## config.mk

```make
export PLATFORM = ihp-sg13g2
export DESIGN_NAME = hazard_forward_scoreboard
export DESIGN_NICKNAME = d
export VERILOG_FILES = /design/src/rtl/hazard_forward_scoreboard.sv
export SDC_FILE = /design/constraint.sdc
export NUM_CORES = 1
export LEC_CHECK = 0
export BUFFER_PORTS_ARGS = -buffer_cell sg13g2_buf_2
export CORE_MARGIN = 17
export CORE_UTILIZATION = 44
export CTS_BUF_LIST = sg13g2_buf_8
export DETAILED_ROUTE_END_ITERATION = 10
export PLACE_DENSITY = 0.87
export SLEW_MARGIN = 25
export SYNTH_ARGS = -nofsm -noshare
export SYNTH_HDL_FRONTEND = slang
export SYNTH_SLANG_ARGS = --single-unit
export TNS_END_PERCENT = 20
```

## constraint.sdc

```tcl
create_clock -name clk -period 1.2 [get_ports clk]
set_input_delay 0.12 -clock clk [delete_from_list [all_inputs] [get_ports clk]]
set_output_delay 0.12 -clock clk [all_outputs]
set_load 0.02 [all_outputs]
```

## src/rtl/hazard_forward_scoreboard.sv

```systemverilog
// rtl/hazard_forward_scoreboard.sv - Scoreboard-based hazard detection and operand forwarding unit
//
// Tracks the destination tags of the STAGES pipeline stages after decode (stage 0 = EX)
// and resolves both decode-stage source operands each cycle. Each source resolves to one of:
// the register file, a forward from the youngest matching stage, or a stall.
//
// Ports:
//   clk, reset        - clock (rising edge), asynchronous active-low reset
//   issue_*           - decode-stage instruction: valid, dst/wr/load, src1/2 and use1/2
//   flush             - branch taken; the decode instruction is killed
//   stage_data        - per-stage result bus, stage i at [i*DATA_W +: DATA_W]
//   stall             - hold PC and decode, insert a bubble into stage 0
//   fwd_sel1/2        - 0 = register file, k = forward from stage k-1
//   fwd_data1/2       - forwarded value, 0 when the select is 0
//   stage_valid       - per-stage valid bits
//   stall_cnt         - saturating count of stall cycles
module hazard_forward_scoreboard #(
    parameter int DATA_W   = 16,
    parameter int REG_W    = 3,
    parameter int STAGES   = 3,
    parameter int ALU_RDY  = 0,
    parameter int LOAD_RDY = 1,
    parameter int CNT_W    = 16,
    parameter int SEL_W    = $clog2(STAGES + 1)
) (
    input  logic                     clk,
    input  logic                     reset,
    input  logic                     issue_valid,
    input  logic [REG_W-1:0]         issue_dst,
    input  logic                     issue_wr,
    input  logic                     issue_load,
    input  logic [REG_W-1:0]         issue_src1,
    input  logic [REG_W-1:0]         issue_src2,
    input  logic                     issue_use1,
    input  logic                     issue_use2,
    input  logic                     flush,
    input  logic [STAGES*DATA_W-1:0] stage_data,
    output logic                     stall,
    output logic [SEL_W-1:0]         fwd_sel1,
    output logic [SEL_W-1:0]         fwd_sel2,
    output logic [DATA_W-1:0]        fwd_data1,
    output logic [DATA_W-1:0]        fwd_data2,
    output logic [STAGES-1:0]        stage_valid,
    output logic [CNT_W-1:0]         stall_cnt
);

    // Scoreboard entries, one per tracked stage
    logic [STAGES-1:0] ent_valid;
    logic [STAGES-1:0] ent_wr;
    logic [STAGES-1:0] ent_load;
    logic [REG_W-1:0]  ent_dst [STAGES];

    // Both sources are handled by the same lookup loop
    logic [REG_W-1:0]  src     [2];
    logic [1:0]        use_src;
    logic [SEL_W-1:0]  sel     [2];
    logic [DATA_W-1:0] dat     [2];
    logic [1:0]        found;
    logic [1:0]        hazard;

    assign src[0]     = issue_src1;
    assign src[1]     = issue_src2;
    assign use_src[0] = issue_use1;
    assign use_src[1] = issue_use2;

    // Scan from stage 0 upward; the first match is the youngest writer and
    // masks any older writers of the same register.
    always_comb begin
        found  = '0;
        hazard = '0;
        for (int s = 0; s < 2; s++) begin
            sel[s] = '0;
            dat[s] = '0;
        end
        for (int s = 0; s < 2; s++) begin
            for (int i = 0; i < STAGES; i++) begin
                if (issue_valid && use_src[s] && !found[s] &&
                    ent_valid[i] && ent_wr[i] && (ent_dst[i] == src[s])) begin
                    found[s] = 1'b1;
                    if (i >= (ent_load[i] ? LOAD_RDY : ALU_RDY)) begin
                        sel[s] = SEL_W'(i + 1);
                        dat[s] = stage_data[i*DATA_W +: DATA_W];
                    end else begin
                        hazard[s] = 1'b1;
                    end
                end
            end
        end
    end

    // Flush takes priority: a killed instruction never stalls
    assign stall       = issue_valid && !flush && (|hazard);
    assign fwd_sel1    = sel[0];
    assign fwd_sel2    = sel[1];
    assign fwd_data1   = dat[0];
    assign fwd_data2   = dat[1];
    assign stage_valid = ent_valid;

    always_ff @(posedge clk or negedge reset) begin
        if (!reset) begin
            ent_valid <= '0;
            ent_wr    <= '0;
            ent_load  <= '0;
            for (int i = 0; i < STAGES; i++) begin
                ent_dst[i] <= '0;
            end
            stall_cnt <= '0;
        end else begin
            // Entry leaving the last stage is simply dropped; the regfile holds it by then
            for (int i = STAGES - 1; i >= 1; i--) begin
                ent_valid[i] <= ent_valid[i-1];
                ent_wr[i]    <= ent_wr[i-1];
                ent_load[i]  <= ent_load[i-1];
                ent_dst[i]   <= ent_dst[i-1];
            end
            // Stall and flush both turn stage 0 into a bubble
            ent_valid[0] <= issue_valid && !stall && !flush;
            ent_wr[0]    <= issue_wr;
            ent_load[0]  <= issue_load;
            ent_dst[0]   <= issue_dst;
            if (stall && (stall_cnt != {CNT_W{1'b1}})) begin
                stall_cnt <= stall_cnt + CNT_W'(1);
            end
        end
    end

endmodule

```

# Word level (Yosys, flattened, before mapping)
# Cells that the tools add are included.
[totals]
regBits = 34
in_bits = 65
[classes]
n_addsub = 1
n_lt_le_gt_ge = 3
eq_ne = 7
n_mux = 40
reduce_logical = 36
[ops]
columns = ["op", "n"]
rows = [
  ["16-bit two-way mux", 11],
  ["1-bit logical AND", 29],
  ["1-bit two-way mux", 20],
  ["3-bit == test", 6],
  ["2-bit two-way mux", 9],
  ["16-bit by 1-bit adder with 16-bit output, second input constant", 1],
  ["16-bit inequality test, second input constant", 1],
  ["1-bit zero test", 6],
  ["1-bit greater-or-equal comparator, first input constant", 2],
  ["2-bit by 1-bit greater-or-equal comparator with 1-bit output, first input constant", 1],
  ["2-bit OR reduction", 1],
]

# Logic depth before layout (Yosys ltp)
# Gate-level depths: netlist of run 1.
[logic_depth]
depth_word = 22
ltp_mapped = 7
mapped_depth_nobuf = 5

# Least setup slack after synthesis of run 1
# Ideal clock, no wire load.
[synth_path]
path_type = "register to register"
start = "reg stall_cnt[1]"
end = "reg stall_cnt[3]"
setup_time_ns = 0.130
arrival_time_ns = 1.166
required_ns = 1.070
setup_slack_ns = -0.096
path_stages_with_launch = 7
path_buffers = 1
path_cell_list = "dfrbpq_1 > nand4_1 > or2_1 > buf_4 > nor4_2 > nor4_1 > xor2_1"
[synth_between]
elab_chain_len = 2
[synth_rtl]
columns = ["item", "line", "rtl"]
rows = [
  ["start: declaration", "44", "output logic [CNT_W-1:0] stall_cnt"],
  ["start signal: assignment", "122", "stall_cnt <= stall_cnt + CNT_W'(1);"],
  ["parallel branches: the longest is 2 deep, another holds 16-bit by 1-bit adder with 16-bit output", "n/a", ""],
]
# Several ways; the timed one is not identified.
# A chain may end at the register's enable or synchronous reset.

# Worst setup path in the final report of run 1
[layout_path]
start = "reg ent_valid[0] (netlist: stage_valid[0])"
end = "out fwd_data2[1]"
[layout_between]
elab_chain_len = 16
[layout_rtl]
columns = ["item", "line", "rtl"]
rows = [
  ["start: declaration", "48", "logic [STAGES-1:0] ent_valid;"],
  ["start signal: indexed assignment", "111", "ent_valid[i] <= ent_valid[i-1];"],
  ["start signal: assignment", "117", "ent_valid[0] <= issue_valid && !stall && !flush;"],
  ["1-bit logical AND *", "77", "if (issue_valid && use_src[s] && !found[s] &&"],
  ["1-bit logical AND * (2 in a row)", "78", "ent_valid[i] && ent_wr[i] && (ent_dst[i] == src[s])) begin"],
  ["1-bit two-way mux", "77", ""],
  ["1-bit zero test", "77", ""],
  ["1-bit logical AND (2 in a row)", "77", ""],
  ["1-bit logical AND (2 in a row)", "78", ""],
  ["1-bit two-way mux", "77", ""],
  ["1-bit zero test", "77", ""],
  ["1-bit logical AND (2 in a row)", "77", ""],
  ["1-bit logical AND (2 in a row)", "78", ""],
  ["16-bit two-way mux *", "77", ""],
  ["end: declaration", "42", "output logic [DATA_W-1:0] fwd_data2,"],
]
# Every way passes the cells marked *; elsewhere a longest branch is shown, timed or not.

==> results of run 1 <==
==> synth_stat cells (2+ instances only) <==
cell             instances
sg13g2_and4_1            2
sg13g2_buf_1             8
sg13g2_nor4_2            6
sg13g2_and2_1            5
sg13g2_nor2b_1          18
sg13g2_buf_4             2
sg13g2_xor2_1           11
sg13g2_inv_1            24
sg13g2_dfrbpq_1         32
sg13g2_nand2_1          45
sg13g2_nand4_1           8
sg13g2_buf_2             3
sg13g2_nor3_1            7
sg13g2_nand3_1           5
sg13g2_mux2_1            4
sg13g2_o21ai_1          18
sg13g2_xnor2_1          18
sg13g2_nor2_1            3
sg13g2_a22oi_1          30
sg13g2_or2_1             3
sg13g2_nor4_1            6
sg13g2_nand2b_1          4
==> placed cells by master (no fill, tap or decap), types with 6 or more instances in the layout <==
master / n
sg13g2_nand2_1: 37
sg13g2_buf_8: 22
sg13g2_nor3_2: 6
sg13g2_xor2_1: 11
sg13g2_buf_1: 51
sg13g2_nor2b_1: 17
sg13g2_a22oi_1: 30
sg13g2_o21ai_1: 18
sg13g2_nand4_1: 8
sg13g2_xnor2_1: 18
sg13g2_dfrbpq_1: 17
sg13g2_nand2_2: 8
sg13g2_nor4_2: 11
sg13g2_dfrbpq_2: 15
sg13g2_inv_1: 31
sg13g2_buf_2: 128
==> logic make-up (layout without fill, tap and decap cells) <==
group                  after synthesis  in the layout  share of synthesized area
multiplexers                         4              4                    0.01878
AND/OR/NAND/NOR                    113            113                     0.2737
XOR/XNOR                            29             29                     0.1089
flip-flops                          32             32                     0.4056
AO/OA/AOI/OAI                       49             49                     0.1297
buffers and inverters               37            237                    0.06337
==> state kept, by name, indices dropped and copies added, names as in the netlist <==
signal	flops
stall_cnt	16
ent_load	1
stage_valid	3
ent_wr	3
ent_dst	9
==> worst max path at each step <==
stage | start | end | slack, ps
final | stage_valid[0] | fwd_data2[1] | -250
after global routing | ent_dst[7] | fwd_data2[1] | -330
after CTS | stage_valid[0] | fwd_data1[5] | -200
after detailed placement | ent_dst[7] | fwd_data1[1] | -160
after global placement | issue_valid | fwd_data1[15] | -100
after floorplan | stall_cnt[6] | stall_cnt[14] | -40
==> through the flow <==
stage          cell area [sq um]  power (mW)  setup slack [ps]  setup TNS (ps)
3_5_place_dp                5483       1.689            -157.4           -2602
4_1_cts                     5900       2.573            -200.2           -8311
3_3_place_gp                5483       1.682            -97.51           -1947
6_report                    6098       2.568            -247.2           -9205
2_1_floorplan               3905       1.544            -44.50          -356.6
5_1_grt                     6098       2.664            -333.6          -13330
==> critical path: cells and delay by family, from the launching register on <==
kind | cells | cell delay [ps]
simple gates | 3 | 410
buf+inv | 3 | 390
flops | 1 | 190
compound gates | 2 | 180
==> routing by layer <==
layer,vias up,wire length [um],GRT usage
Metal1,1328,-,-
Metal2,1168,5738,0.2256
Metal3,69,5537,0.1532
Metal4,0,273,0
Metal5,-,0,0
==> layout make-up <==
cell class | instances | share of cell area
inverters | 24 | 0.02142
clock buffers | 9 | 0.03481
repair buffers | 197 | 0.3184
multi-input cells | 195 | 0.3576
clock inverters | 7 | 0.006248
flip-flops and latches | 32 | 0.2615
==> report_power, final <==
part / switching, mW / internal [mW]
clock: 0.301 / 0.566
sequential: 0.0146 / 1.44
combinational: 0.119 / 0.123
total: 0.435 / 2.13
==> repair_timing <==
item	4_1_cts	5_1_grt
gates resized for setup	22	29
pin swaps	45	29
setup buffers	8	3
setup endpoints to repair	51	53
==> run metrics, run 1 <==
outcome=complete, but fails checks; violations in the final reports=negative setup slack; Routed Antenna Nets=0; Critical Path RT=1080 ps; clock-pin slew on the worst setup and hold paths=about 30 ps; DRC=0; gp weighted congestion=approximately 0.53; die height=roughly 130 um; Multi-input gate area=~2200 sq um; data arrival time of the critical path=~1300 ps; pin count of the biggest net entering global routing=9; Layout Utilization=0.7219; number of well taps=0; number of nets in the final layout=between 500 and 600; Min-Delay Startpoint=issue_wr; via density per instance=around 5.5; proportion of netlist area held by the largest area contributor=0.4056; Starting DRT DRC Count=~160; RSZ-0062 raised after global routing=yes; pins over their fanout limit=0; Crit path top cell by count=sg13g2_buf_2; Power Dens Cells=421.1 nW/um^2; transition time at the pin with the least slew margin=around 280 ps; buffers added on ports=120; Post-Route WL=around 12000 um; Post-Syn Instances=between 200 and 300; Pleak=around 200 nW; Worst Reg-to-Reg Cells=9; H-Tree Level Count=3; total iterations of the first detailed-routing run=4; mapped cell area=about 3900 sq um; final worst clock skew=between 1.5 and 2 ps; worst max-slew margin expressed relative to the limit=0.8899; GRT Util Overall=0.09272; count of different cell masters after synthesis=24; Finish-stage setup viols=53; synth warn=1; maximum vdd ir drop=9.152 mV; Max Clock Freq=roughly 690 MHz; CTS tree=built; layout-stage area growth over the synthesis result=57.72%; number of synthesized register bits=32; register area share after synthesis=0.4056; worst slack on hold paths=41.46 ps; buffer depth of the longest clock path=2; via total after detailed routing=around 2600; fraction of layout instances using a drive strength above 1=0.4246; standard-cell rows=24; library cell contributing the largest single delay on the critical path=sg13g2_dfrbpq_2; Die Span X=between 100 and 150 um; cell taking the most area after synthesis=sg13g2_dfrbpq_1; worst min-delay path category=input port to flop; type of element capturing the critical path=primary output; die outline area=about 16000 sq um; final-report max-slew violation count=0; via count of the first global-routing pass=approximately 2600; DP HPWL=9239 um; worst-case register-to-register setup slack=-230 ps; I/O pins=between 100 and 150; global route overflow=0; first-pass GRT wire length=16880 um; clock sink total=32; antenna violations before repair=0; max-cap violation count=0; area used by sequential logic in the layout=1595 sq um; cell depth of the worst hold path=1; category of the most critical setup path=flop to primary output; clk root buf=sg13g2_buf_8; Cell Count Post-Placement=between 400 and 500; top fanout value on the critical path=4; per-cell routed wire length=24.89 um; Finished Layout Cells=~460; standard cell core area=between 8000 and 9000 sq um; crit start category=flop; Initial Utilization=0.4577; launch point of the worst reg-to-reg path=stage_valid[0]; min setup slack post-route=-247.2 ps; insertion delay of the later-clocked pin in the worst-skew pair=about 160 ps; filler instances=around 380; endpoint of the most critical register-to-register path=stall_cnt[7]; final period demand of the worst path=about 1400 ps; worst-path cell chain=nand4_1 > nor4_2 > buf_2 > nor3_2 > buf_2 > a22oi_1 > o21ai_1 > buf_2; total clock buffers created by CTS=9; number of buffers inserted by hold repair at cts=0; Synth Flop Type=sg13g2_dfrbpq_1; Worst Hold End=ent_wr[0]; post-synth net total=~330; stage delay of the slowest cell on the critical path=190 ps; antenna cells=0; Post-Synthesis Mean Instance Area=~15 sq um; final hold violation count=0; crit share post-route=1.206; leading cell types by total area after synthesis=sg13g2_dfrbpq_1 (41%), sg13g2_nand2_1 (8.4%), sg13g2_a22oi_1 (8.4%), sg13g2_xnor2_1 (6.8%), sg13g2_nor2b_1 (4.2%)
Power figures use the tool's default switching activity.
==> run 2: changes to the inputs <==
--- a/config.mk
+++ b/config.mk
@@ -5,6 +5,7 @@
 export SDC_FILE = /design/constraint.sdc
 export NUM_CORES = 1
 export LEC_CHECK = 0
+export ABC_AREA = 1
 export BUFFER_PORTS_ARGS = -buffer_cell sg13g2_buf_2
 export CORE_MARGIN = 17
 export CORE_UTILIZATION = 44
==> run 2 against run 1 <==
  * The run still ends with negative setup slack unresolved
  * Sequential power about the same
  * Via count up 16%
  * Highest routed layer unchanged
  * Synthesized cell count up 11%
  * Total power up 0.53%
  * Count of clock-buffer cells in the layout unchanged
  * Hold slack better by 2.0 ps
  * Flip-flop and latch count unchanged
  * Worst setup slack worse by 96 ps
  * Synthesized area up 0.99%
==> run metrics, run 2 <==
outcome=complete, but fails checks (unchanged); violations in the final reports=negative setup slack (unchanged); leading cell types by count after synthesis=sg13g2_nand2_1 (78), sg13g2_inv_1 (38), sg13g2_dfrbpq_1 (32), sg13g2_nand3_1 (32), sg13g2_o21ai_1 (22) (was sg13g2_nand2_1 (45), sg13g2_dfrbpq_1 (32), sg13g2_a22oi_1 (30)); number of buffers inserted by hold repair at cts=0 (unchanged); clk root buf=sg13g2_buf_8 (unchanged); Finish-stage setup viols=53 (unchanged); worst-case register-to-register setup slack=-340 ps (was -230 ps); top fanout value on the critical path=8 (was 4); Post-Syn Instances=293 (was 264); standard cell core area=8491 sq um (was 8448 sq um); leading cell types by total area after synthesis=sg13g2_dfrbpq_1 (40%), sg13g2_nand2_1 (15%), sg13g2_nand3_1 (7.4%), sg13g2_xor2_1 (5.9%), sg13g2_inv_1 (5.3%) (was sg13g2_dfrbpq_1 (41%), sg13g2_nand2_1 (8.4%), sg13g2_a22oi_1 (8.4%), sg13g2_xnor2_1 (6.8%), sg13g2_nor2b_1 (4.2%)); final period demand of the worst path=1543 ps (was 1447 ps); min setup slack post-route=-343.2 ps (was -247.2 ps); Post-Place Cell Area=5507 sq um (was 5483 sq um); insertion delay of the later-clocked pin in the worst-skew pair=170 ps (was 160 ps); clock sink total=32 (unchanged); via density per instance=5.792 (was 5.528); die outline area=16440 sq um (was 16320 sq um); final-report max-slew violation count=0 (unchanged); total iterations of the first detailed-routing run=4 (unchanged); number of nets in the final layout=575 (was 524); pin count of the biggest net entering global routing=9 (unchanged); layout-stage area growth over the synthesis result=63.20% (was 57.72%); cell taking the most area after synthesis=sg13g2_dfrbpq_1 (unchanged); final hold violation count=0 (unchanged); pins over their fanout limit=0 (unchanged); worst max-slew margin expressed relative to the limit=0.9076 (was 0.8899); crit share post-route=1.286 (was 1.206); most common cell after layout, fill and taps aside=sg13g2_buf_2 (unchanged); post-placement worst setup slack=-283.9 ps (was -157.4 ps); Initial Utilization=0.4598 (was 0.4577); Power Dens Cells=405.1 nW/um^2 (was 421.1 nW/um^2); Worst Hold End=ent_dst[7] (was ent_wr[0]); Min-Delay Startpoint=issue_dst[1] (was issue_wr); Max Clock Freq=648.0 MHz (was 691.0 MHz); number of synthesized register bits=32 (unchanged); die height=128.2 um (was 127.7 um); antenna violations before repair=0 (unchanged); Critical Path RT=1240 ps (was 1080 ps); max-cap violation count=0 (unchanged); total clock buffers created by CTS=9 (unchanged); standard-cell rows=24 (unchanged); top register by number of flip-flops=stall_cnt (unchanged); data arrival time of the critical path=1590 ps (was 1330 ps); leading cell type by number of instances after synthesis=sg13g2_nand2_1 (unchanged); Metal3 wire length=4468 um (was 5537 um); Starting DRT DRC Count=404 (was 159); proportion of netlist area held by the largest area contributor=0.4016 (was 0.4056); launch point of the worst reg-to-reg path=stall_cnt[1] (was stage_valid[0]); global route overflow=0 (unchanged); via total after detailed routing=2977 (was 2565); Post-Synthesis Mean Instance Area=13.33 sq um (was 14.65 sq um); gp weighted congestion=0.5227 (was 0.5343); type of element capturing the critical path=flop (was primary output); final worst clock skew=4.479 ps (was 1.865 ps); Routed Antenna Nets=0 (unchanged); DRC=0 (unchanged); largest registers=stall_cnt: 16 flops, ent_dst: 9 flops (unchanged); per-cell routed wire length=25.89 um (was 24.89 um); CTS tree=built (unchanged); endpoint of the most critical register-to-register path=stall_cnt[2] (was stall_cnt[7]); DP HPWL=9802 um (was 9239 um); maximum vdd ir drop=6.638 mV (was 9.152 mV); routed length on Metal4=1236 um (was 273 um); count of different cell masters after synthesis=23 (was 24); first-pass GRT wire length=18620 um (was 16880 um); register area share after synthesis=0.4016 (was 0.4056); cell depth of the worst hold path=1 (unchanged); antenna cells=0 (unchanged); Final Cell Area=6372 sq um (was 6098 sq um); worst min-delay path category=input port to flop (unchanged); max FFs per register=16 (unchanged); Worst Reg-to-Reg Cells=11 (was 9); Synth Flop Type=sg13g2_dfrbpq_1 (unchanged); clock-pin slew on the worst setup and hold paths=20 ps (was 30 ps); H-Tree Level Count=3 (unchanged); GRT Util Overall=0.1029 (was 0.09272); wire length the detailed router placed on Metal2=7603 um (was 5738 um); synth warn=1 (unchanged); leading cell types in the layout, fill and taps excluded=sg13g2_buf_2 (134), sg13g2_buf_1 (61), sg13g2_nand2_1 (50) (was sg13g2_buf_2 (128), sg13g2_buf_1 (51), sg13g2_nand2_1 (37)); number of well taps=0 (unchanged); Die Span X=128.2 um (was 127.7 um); fraction of layout instances using a drive strength above 1=0.4358 (was 0.4246); mapped cell area=3905 sq um (was 3866 sq um); Post-Route WL=13310 um (was 11550 um); post-synth net total=358 (was 329); I/O pins=121 (unchanged); Pleak=191.8 nW (was 201.8 nW); RSZ-0062 raised after global routing=yes (unchanged); Fin Setup TNS=-12310 ps (was -9205 ps); crit start category=flop (unchanged); buffer depth of the longest clock path=2 (unchanged); category of the most critical setup path=flop to flop (was flop to primary output); transition time at the pin with the least slew margin=231.7 ps (was 276.0 ps); via count of the first global-routing pass=2810 (was 2623); buffers added on ports=120 (unchanged)
run 2: cell count changes in the layout (fill, tap and decap cells not counted), moves of 7 or more:
cell            before  now
sg13g2_inv_1        31   38
sg13g2_nand2_1      37   50
sg13g2_nand3_1       5   32
sg13g2_xnor2_1      18   10
sg13g2_buf_1        51   61
sg13g2_a22oi_1      30   19
sg13g2_nor2b_1      17    5
sg13g2_nand2_2       8   31
sg13g2_nor4_2       11    4
run 2: worst max path at each step:
| stage | from | endpoint | slack (ps) | cells past startpoint |
|---|---|---|---|---|
| 3_5_place_dp | stall_cnt[0] | stall_cnt[3] | -280 | 11 |
| 2_1_floorplan | stall_cnt[0] | stall_cnt[4] | -470 | 12 |
| 3_3_place_gp | stall_cnt[1] | stall_cnt[12] | -150 | 11 |
| 6_report | stall_cnt[1] | stall_cnt[2] | -340 | 11 |
| 4_1_cts | stall_cnt[0] | stall_cnt[12] | -240 | 11 |
| 5_1_grt | stall_cnt[1] | stall_cnt[2] | -440 | 11 |
run 2: worst max-delay path: stages, from the launching register on:
cell and delay (ps):
sg13g2_dfrbpq_2 190, sg13g2_nand2_2 60, sg13g2_nor3_2 90, sg13g2_nand4_1 170
sg13g2_nor3_2 120, sg13g2_nand3_1 140, sg13g2_nor3_2 140, sg13g2_nand3_1 190
sg13g2_nand2_2 120, sg13g2_buf_8 110, sg13g2_nand2_1 50, sg13g2_nand2_1 50
run 2: per-layer routing:
layer | track usage | share of wire | vias to the layer above
Metal5 | 0 | 0 | -
Metal1 | - | - | 1446
Metal2 | 0.2928 | 0.57 | 1360
Metal4 | 0.01479 | 0.093 | 0
Metal3 | 0.1267 | 0.34 | 171
run 2: final cells by class:
cell class	count	area (sq um)
multi-input combinational	212	2186
timing repair buffer	217	2123
fill	365	2119
sequential	32	1586
inverter	38	232.2
clock buffer	9	212.3
clock inverter	6	32.66
run 2: logic make-up (layout without fill, tap and decap cells):
| kind of cell | count (synthesis) | in the layout | synth area share |
|---|---|---|---|
| simple gates | 142 | 142 | 0.3086 |
| buf+inv | 49 | 270 | 0.08133 |
| compound gates | 44 | 44 | 0.1118 |
| flops | 32 | 32 | 0.4016 |
| xor+xnor | 26 | 26 | 0.09667 |
run 2: per-stage QoR:
stage               utilization  power (mW)  hold slack, ps  instances
finish                   0.7504       2.582           43.50        514
global route             0.7504       2.658           26.30        514
detailed placement       0.6485       1.679           205.0        472
floorplan                     -       1.535           152.2        293
CTS                      0.7227       2.568           38.01        499
global placement         0.6485       1.667           195.8        472
run 2: repair_timing:
item	4_1_cts	5_1_grt
endpoints found under the setup margin	53	53
setup buffers	12	18
gates cloned	0	0
pin swaps	27	17
gates resized for setup	57	28
hold endpoints to repair	0	0
run 2: where the power goes:
part / total (mW) / switching [mW] / internal [mW]
clock network: 0.884 / 0.320 / 0.564
logic: 0.224 / 0.115 / 0.109
registers: 1.47 / 0.0139 / 1.46
==> run 3: changes to the inputs <==
--- a/config.mk
+++ b/config.mk
@@ -7,11 +7,13 @@
 export LEC_CHECK = 0
 export ABC_AREA = 1
 export BUFFER_PORTS_ARGS = -buffer_cell sg13g2_buf_2
+export CORE_ASPECT_RATIO = 0.7
 export CORE_MARGIN = 17
 export CORE_UTILIZATION = 44
 export CTS_BUF_LIST = sg13g2_buf_8
 export DETAILED_ROUTE_END_ITERATION = 10
 export PLACE_DENSITY = 0.87
+export REMOVE_ABC_BUFFERS = 1
 export SLEW_MARGIN = 25
 export SYNTH_ARGS = -nofsm -noshare
 export SYNTH_HDL_FRONTEND = slang
==> run 3 against run 2 <==
  * The run still ends with negative setup slack unresolved
  * Clock skew down 1.3 ps
  * Critical path depth unchanged
  * Count of clock-buffer cells in the layout unchanged
  * Flip-flop and latch count unchanged
  * Sequential share of layout area down 0.22 points
  * Fmax down 2.0%
  * Sequential power about the same
  * Die area up 0.63%
  * Clock power down 5.7%
  * Total power down 2.0%
  * Global-route usage about the same
  * Final area up 0.54%
  * Critical path type unchanged
  * Largest cell class unchanged
  * Largest power group unchanged
==> run metrics, run 3 (synthesis results as in run 2) <==
top fanout value on the critical path=8 (unchanged); buffers added on ports=120 (unchanged); Pleak=197.0 nW (was 191.8 nW); fraction of power spent switching nets=0.1649 (was 0.1738); pins over their fanout limit=0 (unchanged); violations in the final reports=negative setup slack (unchanged); die outline area=16540 sq um (was 16440 sq um); global route overflow=0 (unchanged); fraction of layout instances using a drive strength above 1=0.4502 (was 0.4358); DP HPWL=9813 um (was 9802 um); Finish-stage setup viols=53 (unchanged); final period demand of the worst path=1575 ps (was 1543 ps); fraction of power consumed by sequential logic=0.583 (was 0.571); post-placement worst setup slack=-262.7 ps (was -283.9 ps); final-report max-slew violation count=0 (unchanged); antenna violations before repair=0 (unchanged); leading cell types in the layout, fill and taps excluded=sg13g2_buf_2 (132), sg13g2_buf_1 (56), sg13g2_nand2_1 (44) (was sg13g2_buf_2 (134), sg13g2_buf_1 (61), sg13g2_nand2_1 (50)); category of the most critical setup path=flop to flop (unchanged); insertion delay of the later-clocked pin in the worst-skew pair=160 ps (was 170 ps); Critical Path RT=1240 ps (about the same); min setup slack post-route=-374.7 ps (was -343.2 ps); Layout Utilization=0.7577 (was 0.7504); clock sink total=32 (unchanged); clk root buf=sg13g2_buf_8 (unchanged); switching component of the power=0.4173 mW (was 0.4486 mW); pin count of the biggest net entering global routing=9 (unchanged); Internal Pwr Total=2.113 mW (was 2.133 mW); Starting DRT DRC Count=238 (was 404); via density per instance=6.082 (was 5.792); gp weighted congestion=0.4934 (was 0.5227); I/O pins=121 (unchanged); Clk pwr share=0.329 (was 0.343); filler instances=337 (was 365); worst min-delay path category=input port to flop (unchanged); data arrival time of the critical path=1620 ps (was 1590 ps); standard-cell rows=20 (was 24); final worst clock skew=3.216 ps (was 4.479 ps); most common cell after layout, fill and taps aside=sg13g2_buf_2 (unchanged); relative contribution of combinational cells to total power=0.088 (was 0.087); per-cell routed wire length=28.21 um (was 25.89 um); via count of the first global-routing pass=2744 (was 2810); total iterations of the first detailed-routing run=4 (unchanged); GRT Util Overall=0.1032 (was 0.1029); H-Tree Level Count=3 (unchanged); maximum vdd ir drop=6.888 mV (was 6.638 mV); DRC=0 (unchanged); final hold violation count=0 (unchanged); buffer depth of the longest clock path=2 (unchanged); Max Clock Freq=635.1 MHz (was 648.0 MHz); Metal3 wire length=4837 um (was 4468 um); number of buffers inserted by hold repair at cts=0 (unchanged); first-pass GRT wire length=19180 um (was 18620 um); top register by number of flip-flops=stall_cnt (unchanged); type of element capturing the critical path=flop (unchanged); antenna cells=0 (unchanged); RSZ-0062 raised after global routing=yes (unchanged); die height=112.8 um (was 128.2 um); Die Span X=146.6 um (was 128.2 um); routed length on Metal4=1486 um (was 1236 um); via total after detailed routing=3053 (was 2977); Routed Antenna Nets=0 (unchanged); transition time at the pin with the least slew margin=227.4 ps (was 231.7 ps); standard cell core area=8455 sq um (was 8491 sq um); crit share post-route=1.312 (was 1.286); total clock buffers created by CTS=9 (unchanged); largest registers=stall_cnt: 16 flops, ent_dst: 9 flops (unchanged); clock-pin slew on the worst setup and hold paths=30 ps (was 20 ps); Initial Utilization=0.4618 (was 0.4598); crit start category=flop (unchanged); max FFs per register=16 (unchanged); Finished Layout Cells=502 (was 514); CTS tree=built (unchanged); number of nets in the final layout=569 (was 575); max-cap violation count=0 (unchanged); Post-Route WL=14160 um (was 13310 um); Power Dens Cells=395.0 nW/um^2 (was 405.1 nW/um^2); worst slack on hold paths=42.29 ps (was 43.50 ps); outcome=complete, but fails checks (unchanged); wire length the detailed router placed on Metal2=7812 um (was 7603 um); worst max-slew margin expressed relative to the limit=0.9093 (was 0.9076); number of well taps=0 (unchanged); Cell Count Post-Placement=469 (was 472); layout-stage area growth over the synthesis result=64.08% (was 63.20%)
==> run 3: power groups by stage <==
stage / registers, mW / clock network, mW / logic, mW
after CTS: 1.47 / 0.828 / 0.206
after floorplan: 1.48 / 0 / 0.0532
after global routing: 1.48 / 0.887 / 0.239
after global placement: 1.48 / 0 / 0.190
after detailed placement: 1.48 / 0 / 0.197
final: 1.47 / 0.834 / 0.222
==> run 3: path summary, 6_finish.rpt <==
check,start,slack (ps),cells past startpoint,to
hold / removal,issue_wr,40,1,ent_wr[0]
max in group asynchronous,reset,700,2,stage_valid[2]
min in group asynchronous,reset,200,1,stall_cnt[2]
hold reg to reg,ent_wr[1],220,0,ent_wr[2]
setup reg to reg,stall_cnt[1],-370,11,stall_cnt[4]
setup / recovery,stall_cnt[1],-370,11,stall_cnt[4]
==> run 3: critical path: stages, from the launching register on <==
cell	delay, ps
sg13g2_dfrbpq_2	190
sg13g2_nand2_2	70
sg13g2_nor3_2	130
sg13g2_nand4_1	180
sg13g2_nor3_2	150
sg13g2_nand3_1	130
sg13g2_nor3_2	130
sg13g2_nand3_1	120
sg13g2_buf_2	130
sg13g2_buf_8	90
sg13g2_nand3_1	60
sg13g2_nand2_2	60
==> run 3: area by class of cell <==
cell class,count,area (sq um),share of cell area
inverters,38,223.2,0.03483
multi-input cells,212,2219,0.3464
flip-flops and latches,32,1580,0.2467
clock buffers,9,212.3,0.03314
repair buffers,211,2172,0.3390
==> run 3: layer usage <==
layer,global-route usage,share of wire,vias to the layer above
Metal1,-,-,1420
Metal2,0.2984,0.55,1414
Metal3,0.1321,0.34,217
Metal4,0.007517,0.10,2
Metal5,0,0.0017,-
==> run 3: repair_timing <==
action | in CTS | in global routing
endpoints found under the hold margin | 0 | 0
setup endpoints to repair | 53 | 53
gates resized for setup | 52 | 40
pin swaps | 20 | 17
setup buffers | 9 | 18
==> run 3: stage by stage <==
stage / instance area [sq um] / setup TNS [ps] / power (mW)
after global placement: 5507 / -4803 / 1.666
after detailed placement: 5507 / -8345 / 1.675
after CTS: 6040 / -11420 / 2.506
after floorplan: 3794 / -14340 / 1.534
final: 6407 / -15500 / 2.530
after global routing: 6407 / -21490 / 2.602
